===== src/rtl/rnbip_regfile_pkg.sv =====
// Shared register-file encodings: enable codes, write-source selects,
// decoded op codes and the access sequencer state enum. Imported by the
// register file and by regfile_access_seq.
package rnbip_regfile_pkg;

  // Register-file enable codes
  localparam logic [1:0] ENAB_IDLE = 2'b00;
  localparam logic [1:0] ENAB_WR   = 2'b01;
  localparam logic [1:0] ENAB_RD   = 2'b11;

  // Write-source selects (MUX_NONE whenever no write is in progress)
  localparam logic [2:0] MUX_NONE  = 3'b000;
  localparam logic [2:0] MUX_REG   = 3'b001;
  localparam logic [2:0] MUX_OR    = 3'b010;
  localparam logic [2:0] MUX_ALU   = 3'b011;

  // Decoded register command op codes
  localparam logic [1:0] OP_MOV    = 2'b00;
  localparam logic [1:0] OP_MVI    = 2'b01;
  localparam logic [1:0] OP_ALU    = 2'b10;
  localparam logic [1:0] OP_RD     = 2'b11;

  typedef enum logic [2:0] {
    ST_IDLE,
    ST_READ,
    ST_EXEC,
    ST_WRITE,
    ST_DONE
  } seq_state_e;

  // Write source used by each op when it reaches its write cycle
  function automatic logic [2:0] mux_for_op(input logic [1:0] op);
    logic [2:0] sel;
    case (op)
      OP_MOV:  sel = MUX_REG;
      OP_MVI:  sel = MUX_OR;
      OP_ALU:  sel = MUX_ALU;
      default: sel = MUX_NONE;
    endcase
    return sel;
  endfunction

endpackage


===== src/rtl/regfile_access_seq.sv =====
// Register-file access sequencer. Takes one decoded command per valid/ready
// handshake and expands it into the READ / EXEC / WRITE / DONE cycles the
// register file expects; ALU ops also handshake with the ALU.
// All outputs come straight from flops: next-cycle output values are
// computed together with the next state and registered alongside it.
// Optional feature macro: REGSEQ_ALU_TIMEOUT_EN (bounds the ALU wait to
// ALU_TIMEOUT EXEC cycles and raises a sticky err on expiry).
module regfile_access_seq
  import rnbip_regfile_pkg::*;
#(
  parameter int ADDR_W      = 3,
  parameter int ALU_TIMEOUT = 16
) (
  input  logic              clk,
  input  logic              rst,
  input  logic              cmd_valid,
  output logic              cmd_ready,
  input  logic [1:0]        cmd_op,
  input  logic [ADDR_W-1:0] cmd_dst,
  input  logic [ADDR_W-1:0] cmd_src,
  output logic              alu_start,
  input  logic              alu_done,
  output logic [1:0]        enab,
  output logic [ADDR_W-1:0] seg,
  output logic [2:0]        mux_sel,
  output logic [ADDR_W-1:0] reg_sel,
  output logic              done,
  output logic              err
);

  seq_state_e        state_q, state_d;
  logic [1:0]        op_q, op_d;
  logic [ADDR_W-1:0] dst_q, dst_d;
  logic [1:0]        enab_q, enab_d;
  logic [ADDR_W-1:0] seg_q, seg_d;
  logic [2:0]        mux_sel_q, mux_sel_d;
  logic [ADDR_W-1:0] reg_sel_q, reg_sel_d;
  logic              alu_start_q, alu_start_d;
  logic              done_q, done_d;
  logic              cmd_ready_q, cmd_ready_d;

`ifdef REGSEQ_ALU_TIMEOUT_EN
  localparam int CNT_W = (ALU_TIMEOUT > 1) ? $clog2(ALU_TIMEOUT) : 1;
  localparam logic [CNT_W-1:0] CNT_LAST = CNT_W'(ALU_TIMEOUT - 1);

  logic [CNT_W-1:0] cnt_q, cnt_d;
  logic             err_q, err_d;
`endif

  // Next state plus the output values the next state presents
  always_comb begin
    state_d     = state_q;
    op_d        = op_q;
    dst_d       = dst_q;
    enab_d      = ENAB_IDLE;
    seg_d       = seg_q;
    mux_sel_d   = MUX_NONE;
    reg_sel_d   = reg_sel_q;
    alu_start_d = 1'b0;
    done_d      = 1'b0;
    cmd_ready_d = 1'b0;
`ifdef REGSEQ_ALU_TIMEOUT_EN
    cnt_d       = cnt_q;
    err_d       = err_q;
`endif

    case (state_q)
      ST_IDLE: begin
        cmd_ready_d = 1'b1;
        if (cmd_valid && cmd_ready_q) begin
          op_d        = cmd_op;
          dst_d       = cmd_dst;
          cmd_ready_d = 1'b0;
          if (cmd_op == OP_MOV || cmd_op == OP_MVI) begin
            // MOV/MVI need no read phase: go straight to the write cycle
            state_d   = ST_WRITE;
            enab_d    = ENAB_WR;
            seg_d     = cmd_dst;
            mux_sel_d = mux_for_op(cmd_op);
            if (cmd_op == OP_MOV) begin
              reg_sel_d = cmd_src;
            end
          end else begin
            state_d = ST_READ;
            enab_d  = ENAB_RD;
            seg_d   = cmd_src;
          end
        end
      end

      ST_READ: begin
        if (op_q == OP_ALU) begin
          state_d     = ST_EXEC;
          alu_start_d = 1'b1;
`ifdef REGSEQ_ALU_TIMEOUT_EN
          cnt_d       = '0;
`endif
        end else begin
          state_d = ST_DONE;
          done_d  = 1'b1;
        end
      end

      ST_EXEC: begin
        // alu_done is honoured even in the cycle alu_start is high
        if (alu_done) begin
          state_d   = ST_WRITE;
          enab_d    = ENAB_WR;
          seg_d     = dst_q;
          mux_sel_d = MUX_ALU;
        end
`ifdef REGSEQ_ALU_TIMEOUT_EN
        else if (cnt_q == CNT_LAST) begin
          // ALU never answered: abandon the write and finish with err set
          state_d = ST_DONE;
          done_d  = 1'b1;
          err_d   = 1'b1;
        end else begin
          cnt_d = cnt_q + CNT_W'(1);
        end
`endif
      end

      ST_WRITE: begin
        state_d = ST_DONE;
        done_d  = 1'b1;
      end

      ST_DONE: begin
        state_d     = ST_IDLE;
        cmd_ready_d = 1'b1;
      end

      default: begin
        state_d     = ST_IDLE;
        cmd_ready_d = 1'b1;
      end
    endcase
  end

  // State, latched command and registered outputs
  always_ff @(posedge clk or posedge rst) begin
    if (rst) begin
      state_q     <= ST_IDLE;
      op_q        <= OP_MOV;
      dst_q       <= '0;
      enab_q      <= ENAB_IDLE;
      seg_q       <= '0;
      mux_sel_q   <= MUX_NONE;
      reg_sel_q   <= '0;
      alu_start_q <= 1'b0;
      done_q      <= 1'b0;
      cmd_ready_q <= 1'b1;
    end else begin
      state_q     <= state_d;
      op_q        <= op_d;
      dst_q       <= dst_d;
      enab_q      <= enab_d;
      seg_q       <= seg_d;
      mux_sel_q   <= mux_sel_d;
      reg_sel_q   <= reg_sel_d;
      alu_start_q <= alu_start_d;
      done_q      <= done_d;
      cmd_ready_q <= cmd_ready_d;
    end
  end

`ifdef REGSEQ_ALU_TIMEOUT_EN
  // EXEC wait counter and sticky timeout flag
  always_ff @(posedge clk or posedge rst) begin
    if (rst) begin
      cnt_q <= '0;
      err_q <= 1'b0;
    end else begin
      cnt_q <= cnt_d;
      err_q <= err_d;
    end
  end

  assign err = err_q;
`else
  assign err = 1'b0;
`endif

  assign cmd_ready = cmd_ready_q;
  assign alu_start = alu_start_q;
  assign enab      = enab_q;
  assign seg       = seg_q;
  assign mux_sel   = mux_sel_q;
  assign reg_sel   = reg_sel_q;
  assign done      = done_q;

endmodule


===== config.mk =====
export PLATFORM = ihp-sg13g2
export DESIGN_NAME = regfile_access_seq
export DESIGN_NICKNAME = d
export VERILOG_FILES = /design/src/rtl/rnbip_regfile_pkg.sv /design/src/rtl/regfile_access_seq.sv
export SDC_FILE = /design/constraint.sdc
export NUM_CORES = 1
export LEC_CHECK = 0
export BUFFER_PORTS_ARGS = -buffer_cell sg13g2_buf_2
export CAP_MARGIN = 40
export CORE_MARGIN = 30
export CORE_UTILIZATION = 43
export CTS_BUF_LIST = sg13g2_buf_4 sg13g2_buf_8
export DETAILED_ROUTE_END_ITERATION = 8
export PLACE_DENSITY = 0.68
export SYNTH_ARGS = -nofsm -noshare
export SYNTH_HDL_FRONTEND = slang
export SYNTH_SLANG_ARGS = --single-unit

===== constraint.sdc =====
create_clock -name clk -period 2.3 [get_ports clk]
set_input_delay 0.345 -clock clk [delete_from_list [all_inputs] [get_ports clk]]
set_output_delay 0.345 -clock clk [all_outputs]
set_load 0.02 [all_outputs]

* Word-level counts from Yosys, hierarchy flattened *
Index checks and enable logic that the tools add are counted.

storage, ports and cells
  logic and storage cells = 52
  flip-flop bits (word level) = 22
  output and inout bits = 15
  input port bits = 12

cells by class
  reduce and logical (&&, ||, !) cells = 10
  equal/unequal tests = 8
  mux-type cells = 24

operators with widths
  operator                                                         count
  3-bit 2-to-1 mux                                                 6
  2-bit 2-to-1 mux                                                 6
  3-bit one-hot mux with 4 select lines                            1
  2-bit one-hot mux with 2 select lines                            2
  3-bit by 2-bit == test with 1-bit output, second input constant  2
  2-bit one-hot mux with 3 select lines                            1
  3-bit one-hot mux with 2 select lines                            1
  1-bit 2-to-1 mux                                                 5
  2-bit == test, second input constant                             2
  2-bit inequality test, second input constant                     2
  1-bit one-hot mux with 2 select lines                            2
  2-bit AND reduction                                              2
  4-bit AND reduction                                              1
  3-bit by 1-bit == test with 1-bit output, second input constant  1
  3-bit logical NOT                                                1
  3-bit AND reduction                                              1
  3-bit OR reduction                                               1
  2-bit by 1-bit == test with 1-bit output, second input constant  1
  2-bit logical NOT                                                1
  2-bit nonzero test                                               1
  1-bit logical AND                                                1
  1-bit logical OR                                                 1

* Depth between registers and ports, before layout *
Gate-level depths: netlist of run 1.

  depth after elaboration = 5
  gate-level depth with buffers = 6

* Worst setup path before layout of run 1 *
No wires, ideal clock.

  path type = in2reg
  from = input cmd_valid
  to = register reg_sel_q[0], in the netlist reg_sel[0]
  data arrival time = 1.026 ns
  cell stages on the path = 4
  data required time = 2.178 ns
  buffers on the path = 0
  slack = 1.152 ns
  library setup time = 0.122 ns
  cells stage by stage = nand2b_2 > nor4_2 > and2_2 > mux2_1

between the ends
  longest elaborated chain between the ends = 2

RTL lines
  element                        RTL line                   text
  start: declaration             regfile_access_seq.sv:16   input logic cmd_valid,
  1-bit logical AND              regfile_access_seq.sv:70   if (cmd_valid && cmd_ready_q) begin
  4-bit AND reduction (no line)  n/a
  end signal: assignment         regfile_access_seq.sv:161  reg_sel_q <= reg_sel_d;
  end: declaration               regfile_access_seq.sv:37   logic [ADDR_W-1:0] reg_sel_q, reg_sel_d;

Every way passes these cells.
A chain may end at the register's enable or synchronous reset.

* Worst setup path after layout of run 1 *
  from = register cmd_ready_q, in the netlist cmd_ready
  to = register reg_sel_q[2], in the netlist reg_sel[2]

between the ends
  longest elaborated chain between the ends = 2

RTL lines
  element                        RTL line                   text
  start: declaration             regfile_access_seq.sv:40   logic cmd_ready_q, cmd_ready_d;
  start signal: assignment       regfile_access_seq.sv:164  cmd_ready_q <= cmd_ready_d;
  1-bit logical AND              regfile_access_seq.sv:70
  4-bit AND reduction (no line)  n/a

Every way passes these cells.

==> reports/metrics.cfg, run 1 <==
[cells_and_area]
post-route-util_pct=52.2
synthToLayoutAreaGrowth_pct=17.4
fin_nets=116
layout-drive-gt1-share_pct=34.3
layoutNonFillerInstCount=105
antenna_cells=0

[logic_synthesis]
yosys-top-cells-area=dfrbpq_1, mux2_1, mux2_2
synth_ff_type=dfrbpq_1
synth_top_area_share_pct=61.8
synth_sequential_area_ratio_pct=61.8
synth_cells=73
netlist_top_cells_count=dfrbpq_1, mux2_1, nor2_1
synthesis.yosys.warnings=1
syn_area_per_cell_um2=22.8
synth.cell_area_um2=1660
post_synthesis_register_bit_count=21
cell_type_with_the_largest_total_area_after_synthesis=dfrbpq_1
synthMostInstantiatedCell=dfrbpq_1
synth.distinct_cells=21

[place]
place.detailed.instances=97
hpwl_detailed_um=2330
gp_congestion=0.494
port_buffers=24

[worst_hold_path]
min_path_type=reg2reg

[clock_network]
cts.htree.levels=2
cts_inserted_buffers=5
tritoncts=done
cts_root_buffer=buf_4
worstSkewPairLatency_ns=0.19
ctsResizeCount=0
number_of_buffers_on_the_longest_clock_path=2
tritoncts_num_sinks=21
cts.repair_timing.setup_buffer_count=0
cts_hold_buffers=0
clk_transition_reported_paths_ns=0.04

[critical_path]
critical_path.reg2reg.endpoint=reg_sel[2]
reg2regPathDepth=4
cp.required_ns=2.38
timing.reg2reg.setup_slack_ns=1.13
critical_path.startpoint=cmd_ready
critPathKind=reg2reg
critical_path_peak_fanout=8
reg2reg_from=cmd_ready
start_kind=register
worst_setup_path_end_kind=register
worst_setup_path_endpoint=reg_sel[2]
cp.arrival_ns=1.24

[timing]
maxSlewViolCount=0
relSlewSlack_pct=83.6
achievable-frequency_mhz=856
clock-skew-final_ns=0.00511
worst_pin_slew_ns=0.411
finalWorstPathRequiredPeriod_ns=1.17
holdWs_ns=0.284
max_fanout_violation_count=0
totalNegativeSetupSlack_ns=0
setup_repair_after_global_routing_missed_its_margin=no
final_min_period_over_clock_period_pct=50.8
timing_hold_violations_final=0
final-setup-viol-count=0

[die]
tap-cell-count=0
floorplan.initialDensity_pct=44.4
chipHeight_um=122
io_pins=27
die-width_um=122
floorplan.rows=16
core_area_um2=3740
fp.dieArea_um2=14900

[run]
timing.max_cap.violations=0

[global_routing]
track_usage_pct=2.88
antenna_violations_before_repair=0
grt_remaining_overflow=0
grt_max_degree=9
first_global_vias=614
grt_first_pass_wirelength_um=4240

[power]
power-per-cell-area_nw_per_um2=657
p_leak_nw=122
finalPower_mw=1.28
ir_worst_vdd_uv=4330

[detailed_routing]
remaining_drc_errors=0
detail_route.iter0.violations=18
wl_metal3_um=1130
top_signal_layer_used=Metal3
routedWlPerCell_um=27.0
vias_per_cell=5.30
detail-route-antenna-nets=0
wirelength_metal2_um=1710
dr.pass1.iters=4
routed_wirelength_um=2840
routed-wl-metal4_um=0
routed-via-count=556

[status]
status=complete, no violations

## flip-flops by register name, summed over array words and instances (netlist names)
signal	count
alu_start	1
cmd_ready	1
done	1
dst_q	3
enab	2
mux_sel	2
op_q	2
reg_sel	3
seg	3
state_q	3
## cell usage in the layout (no fill, tap or decap), drive strengths merged
cell | Yosys | routed
a21oi | 4 | 4
or2 | 1 | 1
buf | 4 | 32
inv | 3 | 6
tielo | 1 | 2
nand3b | 2 | 2
nor2 | 5 | 5
dfrbpq | 21 | 21
o21ai | 1 | 1
nand3 | 1 | 1
nand2 | 3 | 3
nor2b | 1 | 1
nand2b | 4 | 4
nor4 | 2 | 2
mux2 | 16 | 16
and2 | 4 | 4
## layout make-up
type,instances,area [um2]
repair buffers,27,240
clock inverters,3,16.3
inverters,3,16.3
multi-input cells,44,566
clock buffers,5,72.6
tie cells,2,14.5
flip-flops and latches,21,1030
fillers,211,1790
## metrics by stage
step | area, um2 | setup WS [ns]
6_report | 1950 | 1.13
5_1_grt | 1950 | 1.06
4_1_cts | 1950 | 1.11
3_5_place_dp | 1870 | 0.937
3_3_place_gp | 1870 | 0.984
2_1_floorplan | 1670 | 1.15
## metal layers
metal | GRT usage (%) | vias up
Metal1 | - | 322
Metal2 | 7.64 | 234
Metal3 | 4.28 | 0
Metal4 | 0 | 0
Metal5 | 0 | -
## worst min-delay path by stage
stage,startpoint,endpoint,slack [ns],cells after the start
6_report,op_q[1],state_q[2],0.28,1
5_1_grt,op_q[1],state_q[2],0.30,1
3_3_place_gp,op_q[1],state_q[2],0.27,1
3_5_place_dp,op_q[1],state_q[2],0.27,1
4_1_cts,op_q[1],state_q[2],0.29,1
2_1_floorplan,state_q[2],cmd_ready,0.26,1
## report_power, final
part | switching, mW | internal [mW] | total (mW)
Sequential | 0.0502 | 0.711 | 0.761
Combinational | 0.168 | 0.192 | 0.360
Clock | 0.0782 | 0.0838 | 0.162
## worst max-delay path: stages (launching register included)
cell	delay (ns)
dfrbpq_1	0.18
nand2b_2	0.13
nor4_2	0.34
and2_2	0.24
mux2_1	0.17
## cells by family (layout without fill, tap and decap cells)
family	Yosys count	count (layout)	synth area share [%]
multiplexers	16	16	17.9
buffers and inverters	7	38	3.71
other	1	2	0.436
AO/OA/AOI/OAI	5	5	2.73
flip-flops	21	21	61.8
AND/OR/NAND/NOR	23	23	13.4
Note: power is estimated with default switching activity, not from simulation.
==> run 2: changes to the inputs <==
ABC_AREA = 1   (was unset)
PLACE_DENSITY = 0.71   (was 0.68)
clock period = 0.95 ns   (was 2.3 ns; I/O delays follow)
==> reports/metrics.cfg, run 2 <==
[logic_synthesis]
synth.cell_area_um2=1700
synthesis.yosys.warnings=1
cell_type_with_the_largest_total_area_after_synthesis=dfrbpq_1
synth.distinct_cells=17
post_synthesis_register_bit_count=21
syn_area_per_cell_um2=16.1
synth_ff_type=dfrbpq_1
netlist_top_cells_count=nand2_1, dfrbpq_1, inv_1
synth_top_area_share_pct=60.4
synthMostInstantiatedCell=nand2_1
yosys-top-cells-area=dfrbpq_1, nand2_1, nand3_1
synth_cells=106
synth_sequential_area_ratio_pct=60.4

[global_routing]
grt_max_degree=9
track_usage_pct=3.28
metal2_capacity_usage_during_global_routing_pct=8.61
first_global_vias=777
grt_first_pass_wirelength_um=5240
grt_use_metal4_pct=0
grt_remaining_overflow=0
global_route.peak_usage_layer=Metal2
antenna_violations_before_repair=0
globalRoutemetal3Util_pct=4.94

[die]
floorplan.initialDensity_pct=45.1
die-width_um=123
floorplan.rows=16
tap-cell-count=0
fp.dieArea_um2=15100
io_pins=27
core_area_um2=3770
chipHeight_um=123

[timing]
holdWs_ns=0.133
final_min_period_over_clock_period_pct=91.6
finalWorstPathRequiredPeriod_ns=0.870
timing_hold_violations_final=0
maxSlewViolCount=0
worst_pin_slew_ns=0.178
totalNegativeSetupSlack_ns=0
final-setup-viol-count=0
clock-skew-final_ns=0.00575
relSlewSlack_pct=92.9
max_fanout_violation_count=0
achievable-frequency_mhz=1150

[place]
port_buffers=24
hpwl_detailed_um=2850
gp_congestion=0.521
place.detailed.instances=136

[detailed_routing]
detail-route-antenna-nets=0
remaining_drc_errors=0
routed-via-count=787
routed_wirelength_um=3570
routedWlPerCell_um=24.3
vias_per_cell=5.35
detail_route.iter0.violations=27
dr.pass1.iters=4

[critical_path]
reg2reg_from=state_q[1]
timing.reg2reg.setup_slack_ns=0.08
critical_path_peak_fanout=8
crit_path_cell_trace=nor3_1, nand3_1, buf_2, nand2_1, nand2_1
cp.arrival_ns=0.94
critical_path.reg2reg.endpoint=reg_sel[1]
start_kind=register
worst_setup_path_end_kind=register
reg2regPathDepth=5
critical_path.top_delay_family=simple AND/OR/NAND/NOR gates
critical-path-slowest-cell=dfrbpq_1
critPathKind=reg2reg
cp_common_cell=nand2_1
worst_path_largest_cell_delay_ns=0.24
cp.required_ns=1.02
critical_path.startpoint=state_q[1]
cp_num_buf_inv=1

[cells_and_area]
mostFrequentLayoutCells=nand2_1, buf_2, dfrbpq_1, inv_1, nand3_1
final.fill_count=234
ff_latch_area_um2=1030
multi_input_combinational_cell_area_um2=572
antenna_cells=0
fin_nets=158
most_frequent_standard_cell_in_the_layout_excluding_fill_and_tap_cells=nand2_1
synthToLayoutAreaGrowth_pct=22.7
layoutNonFillerInstCount=147
layout-drive-gt1-share_pct=25.9

[clock_network]
tritoncts=done
worstSkewPairLatency_ns=0.19
cts_hold_buffers=0
tritoncts_num_sinks=21
number_of_buffers_on_the_longest_clock_path=2
clk_transition_reported_paths_ns=0.05
cts.htree.levels=2
cts_root_buffer=buf_4
cts_inserted_buffers=5

[worst_hold_path]
hold_path_end=dst_q[2]
hold_depth=3
min_path_type=in2reg
hp-start=cmd_dst[2]

[power]
power.switching_mw=0.853
pwr-share-seq_pct=58.6
ir_worst_vdd_uv=17200
p_leak_nw=112
combinationalPowerShare_pct=28.6
power-per-cell-area_nw_per_um2=1500
finalPower_mw=3.13
power.share.switching_pct=27.3
p_clk_share_pct=12.8
power.internal_mw=2.27

[run]
timing.max_cap.violations=0

[status]
status=complete, no violations

run 2: cell types whose count changed in the layout (fill, tap and decap cells not counted), sizes merged, moves of 2 or more:
| cell | delta |
|---|---|
| o21ai | +6 |
| nand4 | +3 |
| and2 | -4 |
| nand2b | -4 |
| buf | +9 |
| mux2 | -16 |
| a21oi | -3 |
| inv | +8 |
| nand2 | +35 |
| nand3 | +8 |
| nor4 | -2 |
| nor2b | +3 |
run 2: timing repair:
| action | in CTS | in global routing |
|---|---|---|
| gates resized for setup | 0 | 2 |
| endpoints found under the setup margin | 0 | 8 |
| endpoints found under the hold margin | 0 | 0 |
| setup buffers | 0 | 3 |
run 2: power groups by stage:
stage | clock network, mW | logic, mW | registers [mW]
after CTS | 0.410 | 0.885 | 1.83
after floorplan | 0 | 0.439 | 1.92
after global placement | 0 | 0.842 | 1.83
after detailed placement | 0 | 0.872 | 1.85
final | 0.401 | 0.895 | 1.83
after global routing | 0.442 | 0.989 | 1.85
run 2: worst max path at each step:
stage	end	slack, ns	cells after the start
2_1_floorplan	reg_sel[0]	0.15	4
3_3_place_gp	seg[1]	0.07	8
3_5_place_dp	seg[0]	0.06	6
4_1_cts	seg[1]	0.02	6
5_1_grt	reg_sel[1]	-0.002	5
6_report	reg_sel[1]	0.08	5
run 2: cell families after synthesis:
| group | count (synthesis) | share of synthesized area [%] |
|---|---|---|
| and+or+nand+nor | 61 | 29.1 |
| DFF | 21 | 60.4 |
| other | 1 | 0.426 |
| AOI/OAI and AO/OA | 8 | 4.26 |
| buffers and inverters | 15 | 5.76 |
run 2: metrics by stage:
stage / util (%) / worst slack, ns / cell area, um2
2_1_floorplan: - / 0.146 / 1710
3_3_place_gp: 52.0 / 0.0705 / 1960
3_5_place_dp: 52.0 / 0.0565 / 1960
4_1_cts: 54.4 / 0.0214 / 2050
5_1_grt: 55.3 / -0.00181 / 2090
6_report: 55.3 / 0.0800 / 2090
run 2: routing by layer:
layer | routed length, um | vias to the layer above
Metal4 | 82 | 0
Metal5 | 0 | -
Metal3 | 1510 | 17
Metal2 | 1970 | 341
Metal1 | - | 429
run 2: final cells by class:
cell class | instances | area share (%)
multi-input cells | 69 | 27.4
clock inverters | 3 | 0.782
tie cells | 2 | 0.695
clock buffers | 5 | 3.48
inverters | 11 | 2.87
repair buffers | 36 | 15.6
flip-flops and latches | 21 | 49.3
run 2: worst reg2reg max path, stage delays in order, from the launching register on:
cell and delay (ns):
dfrbpq_1 0.24, nor3_1 0.18, nand3_1 0.13, buf_2 0.12, nand2_1 0.04, nand2_1 0.04
==> run 3: changes to the inputs <==
CORE_AREA = 30 30 93 96   (was unset)
CORE_MARGIN = unset   (was 30)
CORE_UTILIZATION = unset   (was 43)
DIE_AREA = 0 0 123 126   (was unset)
PLACE_DENSITY = 0.72   (was 0.71)
==> reports/metrics.cfg, run 3 (synthesis results as in run 2) <==
[status]
status=complete, no violations

[timing]
worst_pin_slew_ns=0.212
timing_hold_violations_final=0
finalWorstPathRequiredPeriod_ns=0.860
layout_setup_ws_ns=0.0904
final_min_period_over_clock_period_pct=90.5
setup_repair_after_global_routing_missed_its_margin=no
max_fanout_violation_count=0
relSlewSlack_pct=91.5
clock-skew-final_ns=0.00280
final-setup-viol-count=0
achievable-frequency_mhz=1160
maxSlewViolCount=0
totalNegativeSetupSlack_ns=0

[clock_network]
cts.htree.levels=2
number_of_buffers_on_the_longest_clock_path=2
cts_inserted_buffers=5
worstSkewPairLatency_ns=0.19
tritoncts_num_sinks=21
cts_root_buffer=buf_4
tritoncts=done
clk_transition_reported_paths_ns=0.04

[critical_path]
start_kind=register
critPathKind=reg2reg
critical_path_peak_fanout=8
cp.required_ns=1.01
cp.arrival_ns=0.92
worst_setup_path_end_kind=register

[detailed_routing]
detail-route-antenna-nets=0
routed_wirelength_um=3350
wl_metal3_um=1450
routed-via-count=739
wirelength_metal2_um=1830
dr.pass1.iters=4
detail_route.iter0.violations=27
routedWlPerCell_um=23.0
routed-wl-metal4_um=70
remaining_drc_errors=0
vias_per_cell=5.06

[cells_and_area]
most_frequent_standard_cell_in_the_layout_excluding_fill_and_tap_cells=nand2_1
layoutNonFillerInstCount=146
antenna_cells=0
synthToLayoutAreaGrowth_pct=21.3
mostFrequentLayoutCells=nand2_1, buf_2, dfrbpq_1, inv_1, nand3_1
layout-drive-gt1-share_pct=24.7
fin_nets=157

[power]
p_leak_nw=126
pwr-share-seq_pct=59.3
p_clk_share_pct=12.8
ir_worst_vdd_uv=5510
combinationalPowerShare_pct=27.9
power-per-cell-area_nw_per_um2=1500
power.switching_mw=0.825
power.share.switching_pct=26.7
power.internal_mw=2.26

[run]
timing.max_cap.violations=0

[place]
place.detailed.instances=137
detailedPlace.worstSlack_ns=0.0814
hpwl_detailed_um=2840
port_buffers=24
gp_congestion=0.516

[die]
core_area_um2=4010
floorplan.initialDensity_pct=42.4
tap-cell-count=0
io_pins=27
die-width_um=123
chipHeight_um=126
floorplan.rows=17
fp.dieArea_um2=15500

[global_routing]
antenna_violations_before_repair=0
grt_remaining_overflow=0
first_global_vias=781
grt_max_degree=9
grt_first_pass_wirelength_um=5040
track_usage_pct=3.08

[worst_hold_path]
min_path_type=in2reg

[run 3: worst paths after layout]
kind / from / endpoint / slack [ns] / cells past startpoint
hold reg to reg: reg_sel[2] / reg_sel[2] / 0.29 / 2
hold / removal: cmd_src[2] / reg_sel[2] / 0.13 / 3
min in group asynchronous: rst / enab[0] / 0.19 / 2
setup / recovery: state_q[2] / dst_q[1] / 0.09 / 4
max in group asynchronous: rst / state_q[0] / 0.44 / 4
setup reg to reg: state_q[2] / dst_q[1] / 0.09 / 4
[run 3: area by class of cell]
class,instances,area [um2]
clock buffers,5,72.6
flip-flops and latches,21,1030
tie cells,2,14.5
inverters,11,59.9
clock inverters,3,16.3
fillers,257,1950
repair buffers,35,303
multi-input cells,69,568
[run 3: through the flow]
| stage | area, um2 | util [%] | hold slack, ns | power, mW |
|---|---|---|---|---|
| 2_1_floorplan | 1710 | - | 0.251 | 2.36 |
| 3_3_place_gp | 1970 | 49.0 | 0.274 | 2.69 |
| 3_5_place_dp | 1970 | 49.0 | 0.278 | 2.72 |
| 4_1_cts | 2050 | 51.2 | 0.127 | 3.12 |
| 5_1_grt | 2060 | 51.5 | 0.118 | 3.27 |
| 6_report | 2060 | 51.5 | 0.133 | 3.09 |
[run 3: metal layers]
metal,vias up,GRT usage [%],part of all wire (%)
Metal2,302,8.19,54
Metal3,10,4.59,43
Metal1,427,-,-
Metal5,-,0,0
Metal4,0,0,2.1
[run 3: worst max-delay path, stage by stage (launching register included)]
cell,delay [ns]
dfrbpq_1,0.21
nor2_2,0.10
nand3_1,0.13
buf_1,0.17
o21ai_1,0.12
[run 3: power by group through the flow]
stage / logic [mW] / registers (mW) / clock network [mW]
2_1_floorplan: 0.439 / 1.92 / 0
3_3_place_gp: 0.853 / 1.84 / 0
3_5_place_dp: 0.872 / 1.85 / 0
4_1_cts: 0.878 / 1.83 / 0.407
5_1_grt: 0.972 / 1.85 / 0.445
6_report: 0.861 / 1.83 / 0.396
[run 3: repair_timing]
item | 4_1_cts | 5_1_grt
resized for setup | 0 | 2
hold buffers | 0 | 0
setup buffers | 0 | 1
setup endpoints to repair | 0 | 5
